===== config.mk =====
export PLATFORM = ihp-sg13g2
export DESIGN_NAME = fetch_unit_flat
export DESIGN_NICKNAME = d
export VERILOG_FILES = /design/src/rtl/fetch_pkg.sv /design/src/rtl/fetch_unit_if.sv /design/src/rtl/fetch_unit.sv /design/src/flat_wrapper.sv
export SDC_FILE = /design/constraint.sdc
export NUM_CORES = 1
export LEC_CHECK = 0
export ABC_AREA = 1
export BUFFER_PORTS_ARGS = -buffer_cell sg13g2_buf_2
export CAP_MARGIN = 20
export CELL_PAD_IN_SITES_DETAIL_PLACEMENT = 2
export CELL_PAD_IN_SITES_GLOBAL_PLACEMENT = 2
export CORE_MARGIN = 20
export CORE_UTILIZATION = 37
export CTS_BUF_LIST = sg13g2_buf_16
export DETAILED_ROUTE_END_ITERATION = 12
export PLACE_DENSITY = 0.87
export SYNTH_ARGS = -nofsm -noshare
export SYNTH_HDL_FRONTEND = slang
export SYNTH_SLANG_ARGS = --single-unit

===== constraint.sdc =====
create_clock -name clk_f -period 1.2 [get_ports clk_f]
set_input_delay 0.12 -clock clk_f [delete_from_list [all_inputs] [get_ports clk_f]]
set_output_delay 0.12 -clock clk_f [all_outputs]
set_load 0.005 [all_outputs]

===== src/rtl/fetch_pkg.sv =====
// Shared types and constants for the instruction fetch stage: state encoding,
// instruction word field positions and the field extraction helper.
package fetch_pkg;

  typedef enum logic [2:0] {
    FETCH_OP  = 3'd0,
    FETCH_IMM = 3'd1,
    ISSUE     = 3'd2,
    DRAIN     = 3'd3,
    HALTED    = 3'd4
  } fetch_state_e;

  localparam logic [4:0] NOP_OP = 5'h00;

  localparam int OP_MSB   = 31;
  localparam int OP_LSB   = 27;
  localparam int S1_MSB   = 26;
  localparam int S1_LSB   = 23;
  localparam int S2_MSB   = 22;
  localparam int S2_LSB   = 19;
  localparam int DEST_MSB = 18;
  localparam int DEST_LSB = 15;

  // Opcode bit that marks a two-word instruction (opcode word + immediate word).
  localparam int IMM_FLAG_BIT = 4;

  typedef struct packed {
    logic [4:0] opcode;
    logic [3:0] s1;
    logic [3:0] s2;
    logic [3:0] dest;
  } instr_t;

  localparam instr_t NOP_INSTR = '{opcode: NOP_OP, s1: 4'h0, s2: 4'h0, dest: 4'h0};

  // Only the upper field bits are meaningful; the low 15 bits of a word are ignored.
  function automatic instr_t decode_word(input logic [31:15] w);
    instr_t f;
    f.opcode = w[OP_MSB:OP_LSB];
    f.s1     = w[S1_MSB:S1_LSB];
    f.s2     = w[S2_MSB:S2_LSB];
    f.dest   = w[DEST_MSB:DEST_LSB];
    return f;
  endfunction

  function automatic logic has_imm(input logic [4:0] op);
    return op[IMM_FLAG_BIT];
  endfunction

endpackage


===== src/rtl/fetch_unit_if.sv =====
// Instruction-memory req/ack port; the fetch unit is the master.
interface fetch_unit_if #(
  parameter int unsigned PC_W = 8
) ();

  logic            imem_req_f;
  logic [PC_W-1:0] imem_addr_f;
  logic            imem_ack_f;
  logic [31:0]     imem_rdata_f;

  modport master (
    output imem_req_f,
    output imem_addr_f,
    input  imem_ack_f,
    input  imem_rdata_f
  );

  modport slave (
    input  imem_req_f,
    input  imem_addr_f,
    output imem_ack_f,
    output imem_rdata_f
  );

endinterface


===== src/rtl/fetch_unit.sv =====
// Instruction fetch stage: owns the PC, fetches opcode (+ optional immediate)
// words over a req/ack port and presents one registered instruction per issue.
module fetch_unit
  import fetch_pkg::*;
#(
  parameter int unsigned     PC_W     = 8,
  parameter logic [PC_W-1:0] RESET_PC = {PC_W{1'b0}},
  parameter logic [4:0]      HALT_OP  = 5'h0F
) (
  input  logic              clk_f,
  input  logic              reset_n_f,
  fetch_unit_if.master      imem,
  input  logic              stall_f,
  input  logic              branch_taken_f,
  input  logic [PC_W-1:0]   branch_target_f,
  output logic [4:0]        opcode_out_f,
  output logic [3:0]        s1_out_f,
  output logic [3:0]        s2_out_f,
  output logic [3:0]        dest_out_f,
  output logic [31:0]       ime_data_out_f,
  output logic              halted_f
);

  localparam logic [PC_W-1:0] PC_ONE = {{(PC_W-1){1'b0}}, 1'b1};

  fetch_state_e    state_q, state_d;
  logic [PC_W-1:0] pc_q, pc_d;
  logic            req_q, req_d;
  logic [PC_W-1:0] addr_q, addr_d;
  instr_t          buf_q, buf_d;
  logic [31:0]     buf_imm_q, buf_imm_d;
  instr_t          out_q, out_d;
  logic [31:0]     imm_out_q, imm_out_d;
  logic            halted_q, halted_d;

  logic            ack_v_s;
  instr_t          word_s;
  logic            unused_rdata_s;

  assign ack_v_s        = imem.imem_ack_f & req_q;
  assign word_s         = decode_word(imem.imem_rdata_f[31:15]);
  assign unused_rdata_s = ^imem.imem_rdata_f[14:0];

  always_comb begin
    state_d   = state_q;
    pc_d      = pc_q;
    buf_d     = buf_q;
    buf_imm_d = buf_imm_q;
    out_d     = NOP_INSTR;
    imm_out_d = 32'h0000_0000;

    // A branch overrides everything; an unacked request must still be drained.
    if (branch_taken_f) begin
      pc_d      = branch_target_f;
      buf_d     = NOP_INSTR;
      buf_imm_d = 32'h0000_0000;
      if (req_q && !imem.imem_ack_f) begin
        state_d = DRAIN;
      end else begin
        state_d = FETCH_OP;
      end
    end else begin
      case (state_q)
        FETCH_OP: begin
          if (ack_v_s) begin
            buf_d = word_s;
            pc_d  = pc_q + PC_ONE;
            if (has_imm(word_s.opcode)) begin
              state_d = FETCH_IMM;
            end else begin
              buf_imm_d = 32'h0000_0000;
              state_d   = ISSUE;
            end
          end else begin
            state_d = FETCH_OP;
          end
        end
        FETCH_IMM: begin
          if (ack_v_s) begin
            buf_imm_d = imem.imem_rdata_f;
            pc_d      = pc_q + PC_ONE;
            state_d   = ISSUE;
          end else begin
            state_d = FETCH_IMM;
          end
        end
        ISSUE: begin
          if (stall_f) begin
            state_d = ISSUE;
          end else begin
            out_d     = buf_q;
            imm_out_d = buf_imm_q;
            if (buf_q.opcode == HALT_OP) begin
              state_d = HALTED;
            end else begin
              state_d = FETCH_OP;
            end
          end
        end
        DRAIN: begin
          if (ack_v_s) begin
            state_d = FETCH_OP;
          end else begin
            state_d = DRAIN;
          end
        end
        HALTED: begin
          state_d = HALTED;
        end
        default: begin
          state_d = FETCH_OP;
        end
      endcase
    end

    // Request lines are registered, so they are derived from the next state.
    req_d    = (state_d == FETCH_OP) || (state_d == FETCH_IMM) || (state_d == DRAIN);
    addr_d   = (state_d == DRAIN) ? addr_q : pc_d;
    halted_d = (state_d == HALTED);
  end

  // State, PC, pending buffer and all registered outputs.
  always_ff @(posedge clk_f or negedge reset_n_f) begin
    if (!reset_n_f) begin
      state_q   <= FETCH_OP;
      pc_q      <= RESET_PC;
      req_q     <= 1'b0;
      addr_q    <= RESET_PC;
      buf_q     <= NOP_INSTR;
      buf_imm_q <= 32'h0000_0000;
      out_q     <= NOP_INSTR;
      imm_out_q <= 32'h0000_0000;
      halted_q  <= 1'b0;
    end else begin
      state_q   <= state_d;
      pc_q      <= pc_d;
      req_q     <= req_d;
      addr_q    <= addr_d;
      buf_q     <= buf_d;
      buf_imm_q <= buf_imm_d;
      out_q     <= out_d;
      imm_out_q <= imm_out_d;
      halted_q  <= halted_d;
    end
  end

  assign imem.imem_req_f  = req_q;
  assign imem.imem_addr_f = addr_q;
  assign opcode_out_f     = out_q.opcode;
  assign s1_out_f         = out_q.s1;
  assign s2_out_f         = out_q.s2;
  assign dest_out_f       = out_q.dest;
  assign ime_data_out_f   = imm_out_q;
  assign halted_f         = halted_q;

endmodule


===== src/flat_wrapper.sv =====
// flat-port wrapper written by rule: the top's interface ports become plain ports
module fetch_unit_flat import fetch_pkg::*;
#(
  parameter int unsigned     PC_W     = 8,
  parameter logic [PC_W-1:0] RESET_PC = {PC_W{1'b0}},
  parameter logic [4:0]      HALT_OP  = 5'h0F
)
  (clk_f, reset_n_f, stall_f, branch_taken_f, branch_target_f, opcode_out_f, s1_out_f, s2_out_f, dest_out_f, ime_data_out_f, halted_f, imem_imem_req_f, imem_imem_addr_f, imem_imem_ack_f, imem_imem_rdata_f);
  fetch_unit_if #(.PC_W(PC_W)) imem_i ();
  input  logic clk_f;
  input  logic reset_n_f;
  input  logic stall_f;
  input  logic branch_taken_f;
  input  logic [PC_W-1:0] branch_target_f;
  output logic [4:0] opcode_out_f;
  output logic [3:0] s1_out_f;
  output logic [3:0] s2_out_f;
  output logic [3:0] dest_out_f;
  output logic [31:0] ime_data_out_f;
  output logic halted_f;
  output wire logic [$bits(imem_i.imem_req_f)-1:0] imem_imem_req_f;
  output wire logic [$bits(imem_i.imem_addr_f)-1:0] imem_imem_addr_f;
  input wire logic [$bits(imem_i.imem_ack_f)-1:0] imem_imem_ack_f;
  input wire logic [$bits(imem_i.imem_rdata_f)-1:0] imem_imem_rdata_f;
  assign imem_imem_req_f = imem_i.imem_req_f;
  assign imem_imem_addr_f = imem_i.imem_addr_f;
  assign imem_i.imem_ack_f = imem_imem_ack_f;
  assign imem_i.imem_rdata_f = imem_imem_rdata_f;
  fetch_unit #(.PC_W(PC_W), .RESET_PC(RESET_PC), .HALT_OP(HALT_OP)) u_core (.clk_f(clk_f), .reset_n_f(reset_n_f), .imem(imem_i), .stall_f(stall_f), .branch_taken_f(branch_taken_f), .branch_target_f(branch_target_f), .opcode_out_f(opcode_out_f), .s1_out_f(s1_out_f), .s2_out_f(s2_out_f), .dest_out_f(dest_out_f), .ime_data_out_f(ime_data_out_f), .halted_f(halted_f));
endmodule

==> results of run 1 <==
## power breakdown
group          total [mW]  internal (mW)  switching (mW)
sequential           5.78           5.70          0.0813
clock                7.87           5.93            1.95
combinational        1.03          0.426           0.609
## tightest hold or removal path, delay by kind of cell
family	cells	cell delay (ps)
AO/OA/AOI/OAI	1	40
buffers and inverters	1	60
AND/OR/NAND/NOR	1	40
## final timing paths
path | from | endpoint | depth (start not counted)
max | u_core.state_q[1] | u_core.imem.imem_addr_f[5] | 8
min | imem_imem_rdata_f[7] | u_core.buf_imm_q[7] | 3
max reg2reg | u_core.state_q[1] | u_core.imem.imem_addr_f[5] | 8
min reg2reg | u_core.buf_imm_q[3] | u_core.ime_data_out_f[3] | 2
max in group asynchronous | reset_n_f | u_core.ime_data_out_f[14] | 3
min in group asynchronous | reset_n_f | u_core.s1_out_f[0] | 2
## cells in the final DEF (no fill, tap or decap)
master,instances
inv_1,73
dfrbpq_1,115
nand2_1,14
nor3_1,48
nand3b_1,1
nor2_1,3
a21o_1,2
buf_4,5
nor4_1,1
mux2_1,6
nor2_2,3
nor3_2,5
a21oi_1,2
buf_1,73
nand2_2,3
nand4_1,3
dfrbpq_2,3
inv_4,1
a21oi_2,1
o21ai_1,57
buf_8,8
buf_16,53
nor2b_1,1
buf_2,116
inv_2,3
dlygate4sd3_1,3
and2_1,1
nand2b_1,7
nand3_1,59
## repair_timing
action | 4_1_cts | 5_1_grt
hold endpoints to repair | 2 | 1
setup endpoints to repair | 54 | 61
setup buffers | 10 | 17
gates resized for setup | 14 | 27
pin swaps | 11 | 15
hold buffers | 2 | 1
## stage by stage
| step | instance area (um^2) | utilization [%] |
|---|---|---|
| after global placement | 9790 | 44.3 |
| final | 12600 | 57.0 |
| after CTS | 12200 | 55.5 |
| after detailed placement | 9790 | 44.4 |
| after global routing | 12600 | 57.0 |
| after floorplan | 8360 | - |
## state kept, by name (all words and copies together) (netlist names)
name                     flops
u_core.ime_data_out_f       32
u_core.s1_out_f              4
u_core.pc_q                  8
u_core.s2_out_f              4
u_core.imem.imem_addr_f      8
u_core.imem.imem_req_f       1
u_core.buf_q                17
u_core.halted_f              1
u_core.buf_imm_q            32
u_core.dest_out_f            4
u_core.state_q               2
u_core.opcode_out_f          5
## routing by layer
metal   vias up  track usage (%)  wire length, um
Metal5        -                0                0
Metal4        0                0              446
Metal3       68             12.3             9340
Metal2     2024             24.8            14600
Metal1     2002                -                -
## cell families (layout without fill, tap and decap cells)
group / count (synthesis) / in the layout / synth area share, %
mux: 6 / 6 / 1.30
compound gates: 62 / 62 / 6.81
buf+inv: 94 / 335 / 6.85
simple gates: 149 / 149 / 15.9
flops: 118 / 118 / 69.1
## cell type report
class | count | area, um^2
fill | 1250 | 9500
sequential | 118 | 5790
clock buffer | 49 | 2220
timing repair buffer | 209 | 2070
multi-input combinational | 217 | 2060
inverter | 67 | 376
clock inverter | 10 | 54.4
==> summary.md, run 1 <==
| Metric | Value |
|---|---|
| Status | finished, violations left |
| Failing checks | fanout limit, setup timing |
| Avg Cell Area, Syn | 19.5 um^2 |
| Antenna Cells | 0 |
| Yosys top cell area share | 69.1% |
| Initial antenna violation count | 0 |
| CORE AREA | 22100 um^2 |
| Critical Path, Cell by Cell | nor2_2, nand4_1, nor3_2, nand3_1, buf_1, nand3_1, o21ai_1, mux2_1 |
| Worst-path clk slew | 20 ps |
| Starting Density | 37.9% |
| CTS max path bufs | 3 |
| Worst Slack Setup Final | -66.2 ps |
| TritonRoute pass-1 iters | 4 |
| Seq cells post-synth | 118 |
| Setup WS pre-CTS | -26.3 ps |
| Crit path time final | 1270 ps |
| CTS Buf Count | 49 |
| Via density per instance | 6.11 |
| DRT Wirelength | 24400 um |
| Final hold violation count | 0 |
| Remaining DRCs | 0 |
| Clock Latency Late Sink | 290 ps |
| Final period utilization | 106% |
| Synthesized cell area | 8360 um^2 |
| Top delay family on crit path | simple AND/OR/NAND/NOR gates |
| Bufs and invs on worst path | 1 |
| Worst slew pin tran | 243 ps |
| Critical Path AT | 1420 ps |
| Max-cap violations | 0 |
| Row cnt | 39 |
| CP startpoint kind | flip-flop |
| Area grow syn2layout | 50.3% |
| Nets | 707 |
| H-tree levels | 5 |
| LEAKAGE | 700 nW |
| Vias in the first global route | 4367 |
| Clock Skew | 17.1 ps |
| CP required | 1350 ps |
| Placed insts | 583 |
| RePlAce Congestion | 0.514 |
| Sequential share of the synthesized area | 69.1% |
| VDD IR max | 14.5 mV |
| Cell Pwr Density | 1170 nW/um^2 |
| Most common flop cell mapped by yosys | dfrbpq_1 |
| Setup CP Type | reg2reg |
| Well tap count | 0 |
| Synthesized instance count | 429 |
| CP endpoint kind | flip-flop |
| Slew HR | 90.3% |
| Net Count, Synth | 474 |
| Vias post-DR | 4094 |
| Power Total | 14.7 mW |
| First-pass GRT wire length | 35400 um |
| Largest net degree at the start of global routing | 17 |
| CTS root buf | buf_16 |
| I/O Pins | 104 |
| Clock sinks | 118 |
| Yosys warnings | 1 |
| Most frequent CP cell | nand3_1 |
| Fin cells | 670 |
| Die W | 190 um |
| Chip height | 190 um |
| Slew Limit Fails | 0 |
| Total grt overflow | 0 |
| Commonest cells in the netlist | dfrbpq_1 (118), inv_1 (65), nand3_1 (59) |
| Most frequent cell after synthesis | dfrbpq_1 |
| R2R Setup Slk | -70 ps |
| Setup Total Neg Slack | -282 ps |
| Dpl hpwl | 15300 um |
| ANT nets after route | 0 |
| Iter 0 DRT Violations | 177 |
| Synth area leaders | dfrbpq_1 (69%), nand3_1 (6.4%), o21ai_1 (6.2%), nor3_1 (5.6%), inv_1 (4.2%) |
| Largest area contributor in the netlist | dfrbpq_1 |
| WL/cell | 36.4 um |
| CP peak stage delay | 190 ps |
| Hold/Removal Path Class | in2reg |
| Total Routing Usage GR | 8.90% |
| Setup-failing EPs final | 9 |
| Max-fanout violation count | 1 |
| Layout cell share with drive strength beyond 1 | 30.0% |
| CTS tree | built |
| RSZ-0062 raised after global routing | true |
| Slowest stage cell, crit path | dfrbpq_2 |
| Port buffer count | 103 |
| Max Freq | 0.790 GHz |
| Hold WS | 21.1 ps |
| Synth cell types | 22 |
| Die area | 36200 um^2 |
| Crit path max fanout | 3 |
Power figures use the tool's default switching activity.
==> inputs of run 2 (changes only) <==
--- a/config.mk
+++ b/config.mk
@@ -5,7 +5,6 @@
 export SDC_FILE = /design/constraint.sdc
 export NUM_CORES = 1
 export LEC_CHECK = 0
-export ABC_AREA = 1
 export BUFFER_PORTS_ARGS = -buffer_cell sg13g2_buf_2
 export CAP_MARGIN = 20
 export CELL_PAD_IN_SITES_DETAIL_PLACEMENT = 2
@@ -14,7 +13,8 @@
 export CORE_UTILIZATION = 37
 export CTS_BUF_LIST = sg13g2_buf_16
 export DETAILED_ROUTE_END_ITERATION = 12
-export PLACE_DENSITY = 0.87
+export PLACE_DENSITY = 0.86
+export REMOVE_ABC_BUFFERS = 1
 export SYNTH_ARGS = -nofsm -noshare
 export SYNTH_HDL_FRONTEND = slang
 export SYNTH_SLANG_ARGS = --single-unit
==> run 2 against run 1 <==
The run still ends with fanout limit, setup timing unresolved. Worst hold slack worse by 2.7 ps. Clock-buffer cell count unchanged. Fmax shrank 2.1%. Sequential power grew 7.3%. Combinational power increased by 35%. Die area is 0.75% higher. Wire length rose by 6.4%. Cell count shrank 2.5%. Non-clock buffer count shrank 7. Sequential cell count did not move. Synthesized area increased by 0.95%. Clock skew down 6.7 ps.
==> summary.md, run 2 <==
| Metric | Value |
|---|---|
| RePlAce Congestion | 0.501 |
| Hold/Removal Path Class | in2reg |
| Seq cells post-synth | 118 |
| Most common cell after layout, fill and taps aside | buf_2 |
| CP startpoint kind | flip-flop |
| Most frequent cell after synthesis | dfrbpq_1 |
| Hold endpoint | u_core.buf_imm_q[4] |
| Metal3 WL | 8950 um |
| Metal2 wire length | 15900 um |
| Die area | 36500 um^2 |
| I/O Pins | 104 |
| R2r endpoint | u_core.imem.imem_addr_f[6] |
| Final hold violation count | 0 |
| CP required | 1360 ps |
| VDD IR max | 13.3 mV |
| WL/cell | 39.7 um |
| Well tap count | 0 |
| Crit path max fanout | 4 |
| CTS Buf Count | 49 |
| Dpl hpwl | 14400 um |
| LEAKAGE | 724 nW |
| Sequential share of the synthesized area | 68.5% |
| Row cnt | 39 |
| Clock Latency Late Sink | 290 ps |
| Clock sinks | 118 |
| Crit path time final | 1290 ps |
| WL Metal4 | 1120 um |
| Synthesized instance count | 416 |
| Synth cell types | 30 |
| Remaining DRCs | 0 |
| Vias post-DR | 4083 |
| Largest net degree at the start of global routing | 17 |
| Nets | 690 |
| Yosys warnings | 1 |
| Iter 0 DRT Violations | 315 |
| Synthesized cell area | 8440 um^2 |
| Highest routed layer | Metal4 |
| Final period utilization | 108% |
| ANT nets after route | 0 |
| CORE AREA | 22200 um^2 |
| Starting Density | 38.0% |
| Hold path cells | 3 |
| Fillers | 1233 |
| Slew HR | 90.5% |
| Max Freq | 0.773 GHz |
| Initial antenna violation count | 0 |
| Commonest cells in the netlist | dfrbpq_1 (118), nand2_1 (101), o21ai_1 (54) |
| CTS max path bufs | 3 |
| H-tree levels | 5 |
| Slew Limit Fails | 0 |
| Setup CP Type | reg2reg |
| Worst slew pin tran | 237 ps |
| Avg Cell Area, Syn | 20.3 um^2 |
| Worst-path clk slew | 20 ps |
| R2R Setup Slk | -90 ps |
| Clock Skew | 10.4 ps |
| DRT Wirelength | 25900 um |
| Commonest non-fill, non-tap cells in the layout | buf_2 (117), dfrbpq_1 (116), nand2_1 (101) |
| Total grt overflow | 0 |
| Worst Slack Setup Final | -93.6 ps |
| Port buffer count | 103 |
| CTS root buf | buf_16 |
| Hold WS | 18.5 ps |
| Vias in the first global route | 4240 |
| Cell Pwr Density | 1250 nW/um^2 |
| Total Routing Usage GR | 8.65% |
| Max-cap violations | 0 |
| Status | finished, violations left |
| Max-fanout violation count | 1 |
| Largest area contributor in the netlist | dfrbpq_1 |
| Failing checks | fanout limit, setup timing |
| Worst r2r src | u_core.state_q[1] |
| R2R depth | 7 |
| Via density per instance | 6.25 |
| Yosys top cell area share | 68.5% |
| Critical Path AT | 1460 ps |
| First-pass GRT wire length | 34700 um |
| Die W | 191 um |
| TritonRoute pass-1 iters | 4 |
| Worst hold start | imem_imem_rdata_f[4] |
| Most common flop cell mapped by yosys | dfrbpq_1 |
| Layout cell share with drive strength beyond 1 | 28.3% |
| Setup-failing EPs final | 21 |
| CTS tree | built |
| Setup Total Neg Slack | -464 ps |
| Antenna Cells | 0 |
| Synth area leaders | dfrbpq_1 (68%), nand2_1 (8.7%), o21ai_1 (5.8%), and2_1 (5.7%), mux2_1 (2.6%) |
| CP endpoint kind | flip-flop |
| Area grow syn2layout | 47.3% |
| Chip height | 191 um |
| Post-layout util | 56.0% |
==> run 2: cell count changes in the layout (fill, tap and decap cells not counted), moves of 4 or more <==
| cell | before | now |
|---|---|---|
| dlygate4sd3_1 | 3 | 16 |
| nand2_1 | 14 | 101 |
| and2_1 | 1 | 52 |
| buf_16 | 53 | 49 |
| inv_1 | 73 | 16 |
| buf_1 | 73 | 62 |
| nor3_1 | 48 | 3 |
| mux2_1 | 6 | 12 |
| buf_8 | 8 | 3 |
| nand2b_1 | 7 | 2 |
| nand3_1 | 59 | 7 |
==> run 2: cell families (layout without fill, tap and decap cells) <==
logic type             Yosys count  after routing  share of synthesized area, %
AO/OA/AOI/OAI                   61             61                          6.62
buffers and inverters           31            268                          3.03
flip-flops                     118            118                          68.5
AND/OR/NAND/NOR                188            188                          18.3
multiplexers                    12             12                          2.58
XOR/XNOR                         6              6                          1.03
==> run 2: how the worst max path moves through the flow <==
stage / slack [ps] / startpoint / to / cells after the start
2_1_floorplan: -440 / u_core.halted_f / u_core.buf_imm_q[0] / 4
3_3_place_gp: 30 / u_core.state_q[0] / u_core.buf_imm_q[11] / 6
3_5_place_dp: -40 / u_core.state_q[1] / u_core.ime_data_out_f[3] / 7
4_1_cts: 6 / u_core.halted_f / u_core.imem.imem_addr_f[6] / 7
5_1_grt: -180 / u_core.state_q[1] / u_core.imem.imem_addr_f[6] / 7
6_report: -90 / u_core.state_q[1] / u_core.imem.imem_addr_f[6] / 7
==> run 2: per-stage QoR <==
step | area [um^2] | total power, mW | setup WS [ps] | instances
6_report | 12400 | 15.6 | -93.6 | 653
5_1_grt | 12400 | 16.0 | -178 | 653
4_1_cts | 12000 | 15.4 | 6.09 | 625
3_5_place_dp | 9690 | 7.29 | -38.9 | 563
3_3_place_gp | 9690 | 7.20 | 25.6 | 562
2_1_floorplan | 8230 | 6.68 | -444 | 392
==> run 2: power by group <==
part           internal, mW  switching (mW)
sequential             5.97           0.230
combinational         0.605           0.785
clock                  5.93            2.08
==> run 2: metal layers <==
metal	up-vias	GRT usage, %
Metal5	-	0
Metal4	0	0.346
Metal3	100	10.5
Metal2	2064	25.6
Metal1	1919	-
==> run 2: worst max-delay path: stages, from the launching register on <==
cell and delay [ps]:
dfrbpq_1 210, nor2_2 150, buf_1 100, nand4_1 120, buf_1 150, or4_2 240, nand3_1 90, mux2_1 100
==> run 2: final cells by class <==
cell class	instances	area [um^2]	area share, %
repair buffers	202	1900	15.3
flip-flops and latches	118	5780	46.5
multi-input cells	267	2430	19.5
clock buffers	49	2220	17.9
clock inverters	10	54.4	0.438
inverters	7	43.5	0.350
==> run 2: timing repair <==
action                                  4_1_cts  5_1_grt
endpoints found under the setup margin       49       29
pin swaps                                     2        8
setup buffers                                 2       13
resized for setup                             8       12
hold buffers                                  1       15
endpoints found under the hold margin         1       19
==> inputs of run 3 (changes only) <==
--- a/config.mk
+++ b/config.mk
@@ -9,11 +9,11 @@
 export CAP_MARGIN = 20
 export CELL_PAD_IN_SITES_DETAIL_PLACEMENT = 2
 export CELL_PAD_IN_SITES_GLOBAL_PLACEMENT = 2
-export CORE_MARGIN = 20
-export CORE_UTILIZATION = 37
+export CORE_MARGIN = 24
+export CORE_UTILIZATION = 34
 export CTS_BUF_LIST = sg13g2_buf_16
 export DETAILED_ROUTE_END_ITERATION = 12
-export PLACE_DENSITY = 0.86
+export PLACE_DENSITY = 0.83
 export REMOVE_ABC_BUFFERS = 1
 export SYNTH_ARGS = -nofsm -noshare
 export SYNTH_HDL_FRONTEND = slang
==> constraint.sdc (replaced) <==
create_clock -name clk_f -period 1.05 [get_ports clk_f]
set_input_delay 0.105 -clock clk_f [delete_from_list [all_inputs] [get_ports clk_f]]
set_output_delay 0.105 -clock clk_f [all_outputs]
set_load 0.005 [all_outputs]
==> run 3 against run 2 <==
The flow still finishes with violations (fanout limit, setup timing). Sequential cell count stayed put. Die area increased by 16%. First-iteration DRC count is 6.0% lower. Total power grew 16%. Clock power rose by 12%. Combinational power up 50%. Wire length fell by 7.1%.
==> summary.md, run 3 (same netlist as run 2, synthesis figures left out) <==
| Metric | Value |
|---|---|
| Metal2 wire length | 15000 um |
| Dpl hpwl | 14700 um |
| Die W | 206 um |
| Final period utilization | 112% |
| Bufs and invs on worst path | 2 |
| CP required | 1210 ps |
| VDD IR max | 46.4 mV |
| Setup CP Type | reg2reg |
| Critical Path, Cell by Cell | nor2_2, buf_2, buf_1, nand4_1, xor2_1, a21oi_2, mux2_1 |
| CORE AREA | 24400 um^2 |
| CP endpoint kind | flip-flop |
| Total grt overflow | 0 |
| Clock sinks | 118 |
| Initial antenna violation count | 0 |
| First-pass GRT wire length | 33500 um |
| Nets | 711 |
| Worst-path clk slew | 20 ps |
| Slew Limit Fails | 0 |
| Pint | 14.7 mW |
| CTS max path bufs | 3 |
| DRT Wirelength | 24100 um |
| Crit path max fanout | 4 |
| Layout cell share with drive strength beyond 1 | 36.2% |
| Well tap count | 0 |
| R2r endpoint | u_core.imem.imem_addr_f[5] |
| Antenna Cells | 0 |
| Max Freq | 0.853 GHz |
| Clock Skew | 15.4 ps |
| R2R Setup Slk | -120 ps |
| Worst r2r src | u_core.halted_f |
| Switch share | 19.1% |
| CTS tree | built |
| Vias post-DR | 3918 |
| Final hold violation count | 0 |
| Top delay family on crit path | simple AND/OR/NAND/NOR gates |
| Most common cell after layout, fill and taps aside | buf_2 |
| Area grow syn2layout | 58.4% |
| Largest net degree at the start of global routing | 17 |
| Worst slew pin tran | 251 ps |
| Worst Slack Setup Final | -122 ps |
| Critical Path Start | u_core.halted_f |
| Power Total | 18.2 mW |
| Starting Density | 34.6% |
| Sw Pwr | 3.46 mW |
| Critical Path AT | 1340 ps |
| Max-fanout violation count | 1 |
| CTS root buf | buf_16 |
| LEAKAGE | 821 nW |
| Crit path time final | 1170 ps |
| Logic pwr share | 11.5% |
| Failing checks | fanout limit, setup timing |
| Slew HR | 90.0% |
| Remaining DRCs | 0 |
| Max-cap violations | 0 |
| Clock power share | 49.6% |
| Status | finished, violations left |
| H-tree levels | 5 |
| Via density per instance | 5.81 |
| Critical path endpoint | u_core.imem.imem_addr_f[5] |
| I/O Pins | 104 |
| Die area | 42300 um^2 |
| Chip height | 206 um |
| RSZ-0062 raised after global routing | true |
| Commonest non-fill, non-tap cells in the layout | buf_2 (123), dfrbpq_1 (111), nand2_1 (84) |
| CP startpoint kind | flip-flop |
| Row cnt | 41 |
| WL/cell | 35.7 um |
| Sequential share of power | 39.0% |
| Port buffer count | 103 |
| Clock Latency Late Sink | 290 ps |
| Worst hold start | imem_imem_rdata_f[0] |
| Fin cells | 674 |
| Metal3 WL | 8630 um |
| Setup-failing EPs final | 96 |
| ANT nets after route | 0 |
| Total Routing Usage GR | 7.21% |
| TritonRoute pass-1 iters | 4 |
| Post-layout util | 54.8% |
| Critical path depth in cells | 7 |
| Slowest stage cell, crit path | dfrbpq_2 |
| CTS Buf Count | 49 |
| Cell Pwr Density | 1360 nW/um^2 |
| Iter 0 DRT Violations | 296 |
| WL Metal4 | 486 um |
| RePlAce Congestion | 0.510 |
| Vias in the first global route | 4226 |
| R2R depth | 7 |
| Placed insts | 566 |
| Hold/Removal Path Class | in2reg |
| Setup WS pre-CTS | -84.0 ps |
| CP peak stage delay | 200 ps |
## run 3: cell count changes in the layout (fill, tap and decap cells not counted), sizes merged
| cell | before | now |
|---|---|---|
| buf | 235 | 249 |
| dlygate4sd3 | 16 | 23 |
## run 3: metrics by stage
step                      area (um^2)  hold WS [ps]  TNS (ps)
after floorplan                  8230           164    -34880
after global placement           9830           259     -59.1
after detailed placement         9830           264     -1450
after CTS                       12500         0.892      -118
after global routing            13400          5.08     -8500
final                           13400          22.8     -3770
## run 3: what timing repair did
action                     in CTS  in global routing
hold endpoints to repair       24                  6
setup buffers                   8                 19
setup endpoints to repair      67                 91
gates resized for setup        19                 76
pin swaps                       7                 40
hold buffers                   19                  4
## run 3: layout make-up
cell class              count  area (um^2)
inverters                   7         45.4
fillers                  1370        11000
multi-input cells         267         2500
clock buffers              49         2220
repair buffers            223         2760
flip-flops and latches    118         5790
clock inverters            10         54.4
## run 3: routing by layer
| metal | global-route usage, % | vias to the layer above | part of all wire [%] |
|---|---|---|---|
| Metal5 | 0 | - | 0 |
| Metal4 | 0.0628 | 0 | 2.0 |
| Metal3 | 9.79 | 59 | 36 |
| Metal2 | 20.2 | 1891 | 62 |
| Metal1 | - | 1968 | - |
## run 3: worst min path at each step
stage	cells past startpoint	end	slack, ps
2_1_floorplan	1	u_core.buf_imm_q[31]	160
3_3_place_gp	1	u_core.ime_data_out_f[20]	260
3_5_place_dp	1	u_core.ime_data_out_f[14]	260
4_1_cts	3	u_core.buf_imm_q[15]	0.9
5_1_grt	3	u_core.buf_imm_q[3]	5
6_report	3	u_core.buf_imm_q[0]	20
## run 3: power by group through the flow
stage,registers (mW),logic [mW],clock network (mW)
2_1_floorplan,7.01,0.634,0
3_3_place_gp,7.03,1.30,0
3_5_place_dp,7.06,1.37,0
4_1_cts,7.05,1.54,9.02
5_1_grt,7.12,2.25,9.30
6_report,7.08,2.08,9.01
## run 3: worst register-to-register path, stage delays in order (launching register included)
cell,delay [ps]
dfrbpq_2,200
nor2_2,90
buf_2,130
buf_1,100
nand4_1,190
xor2_1,150
a21oi_2,90
mux2_1,120
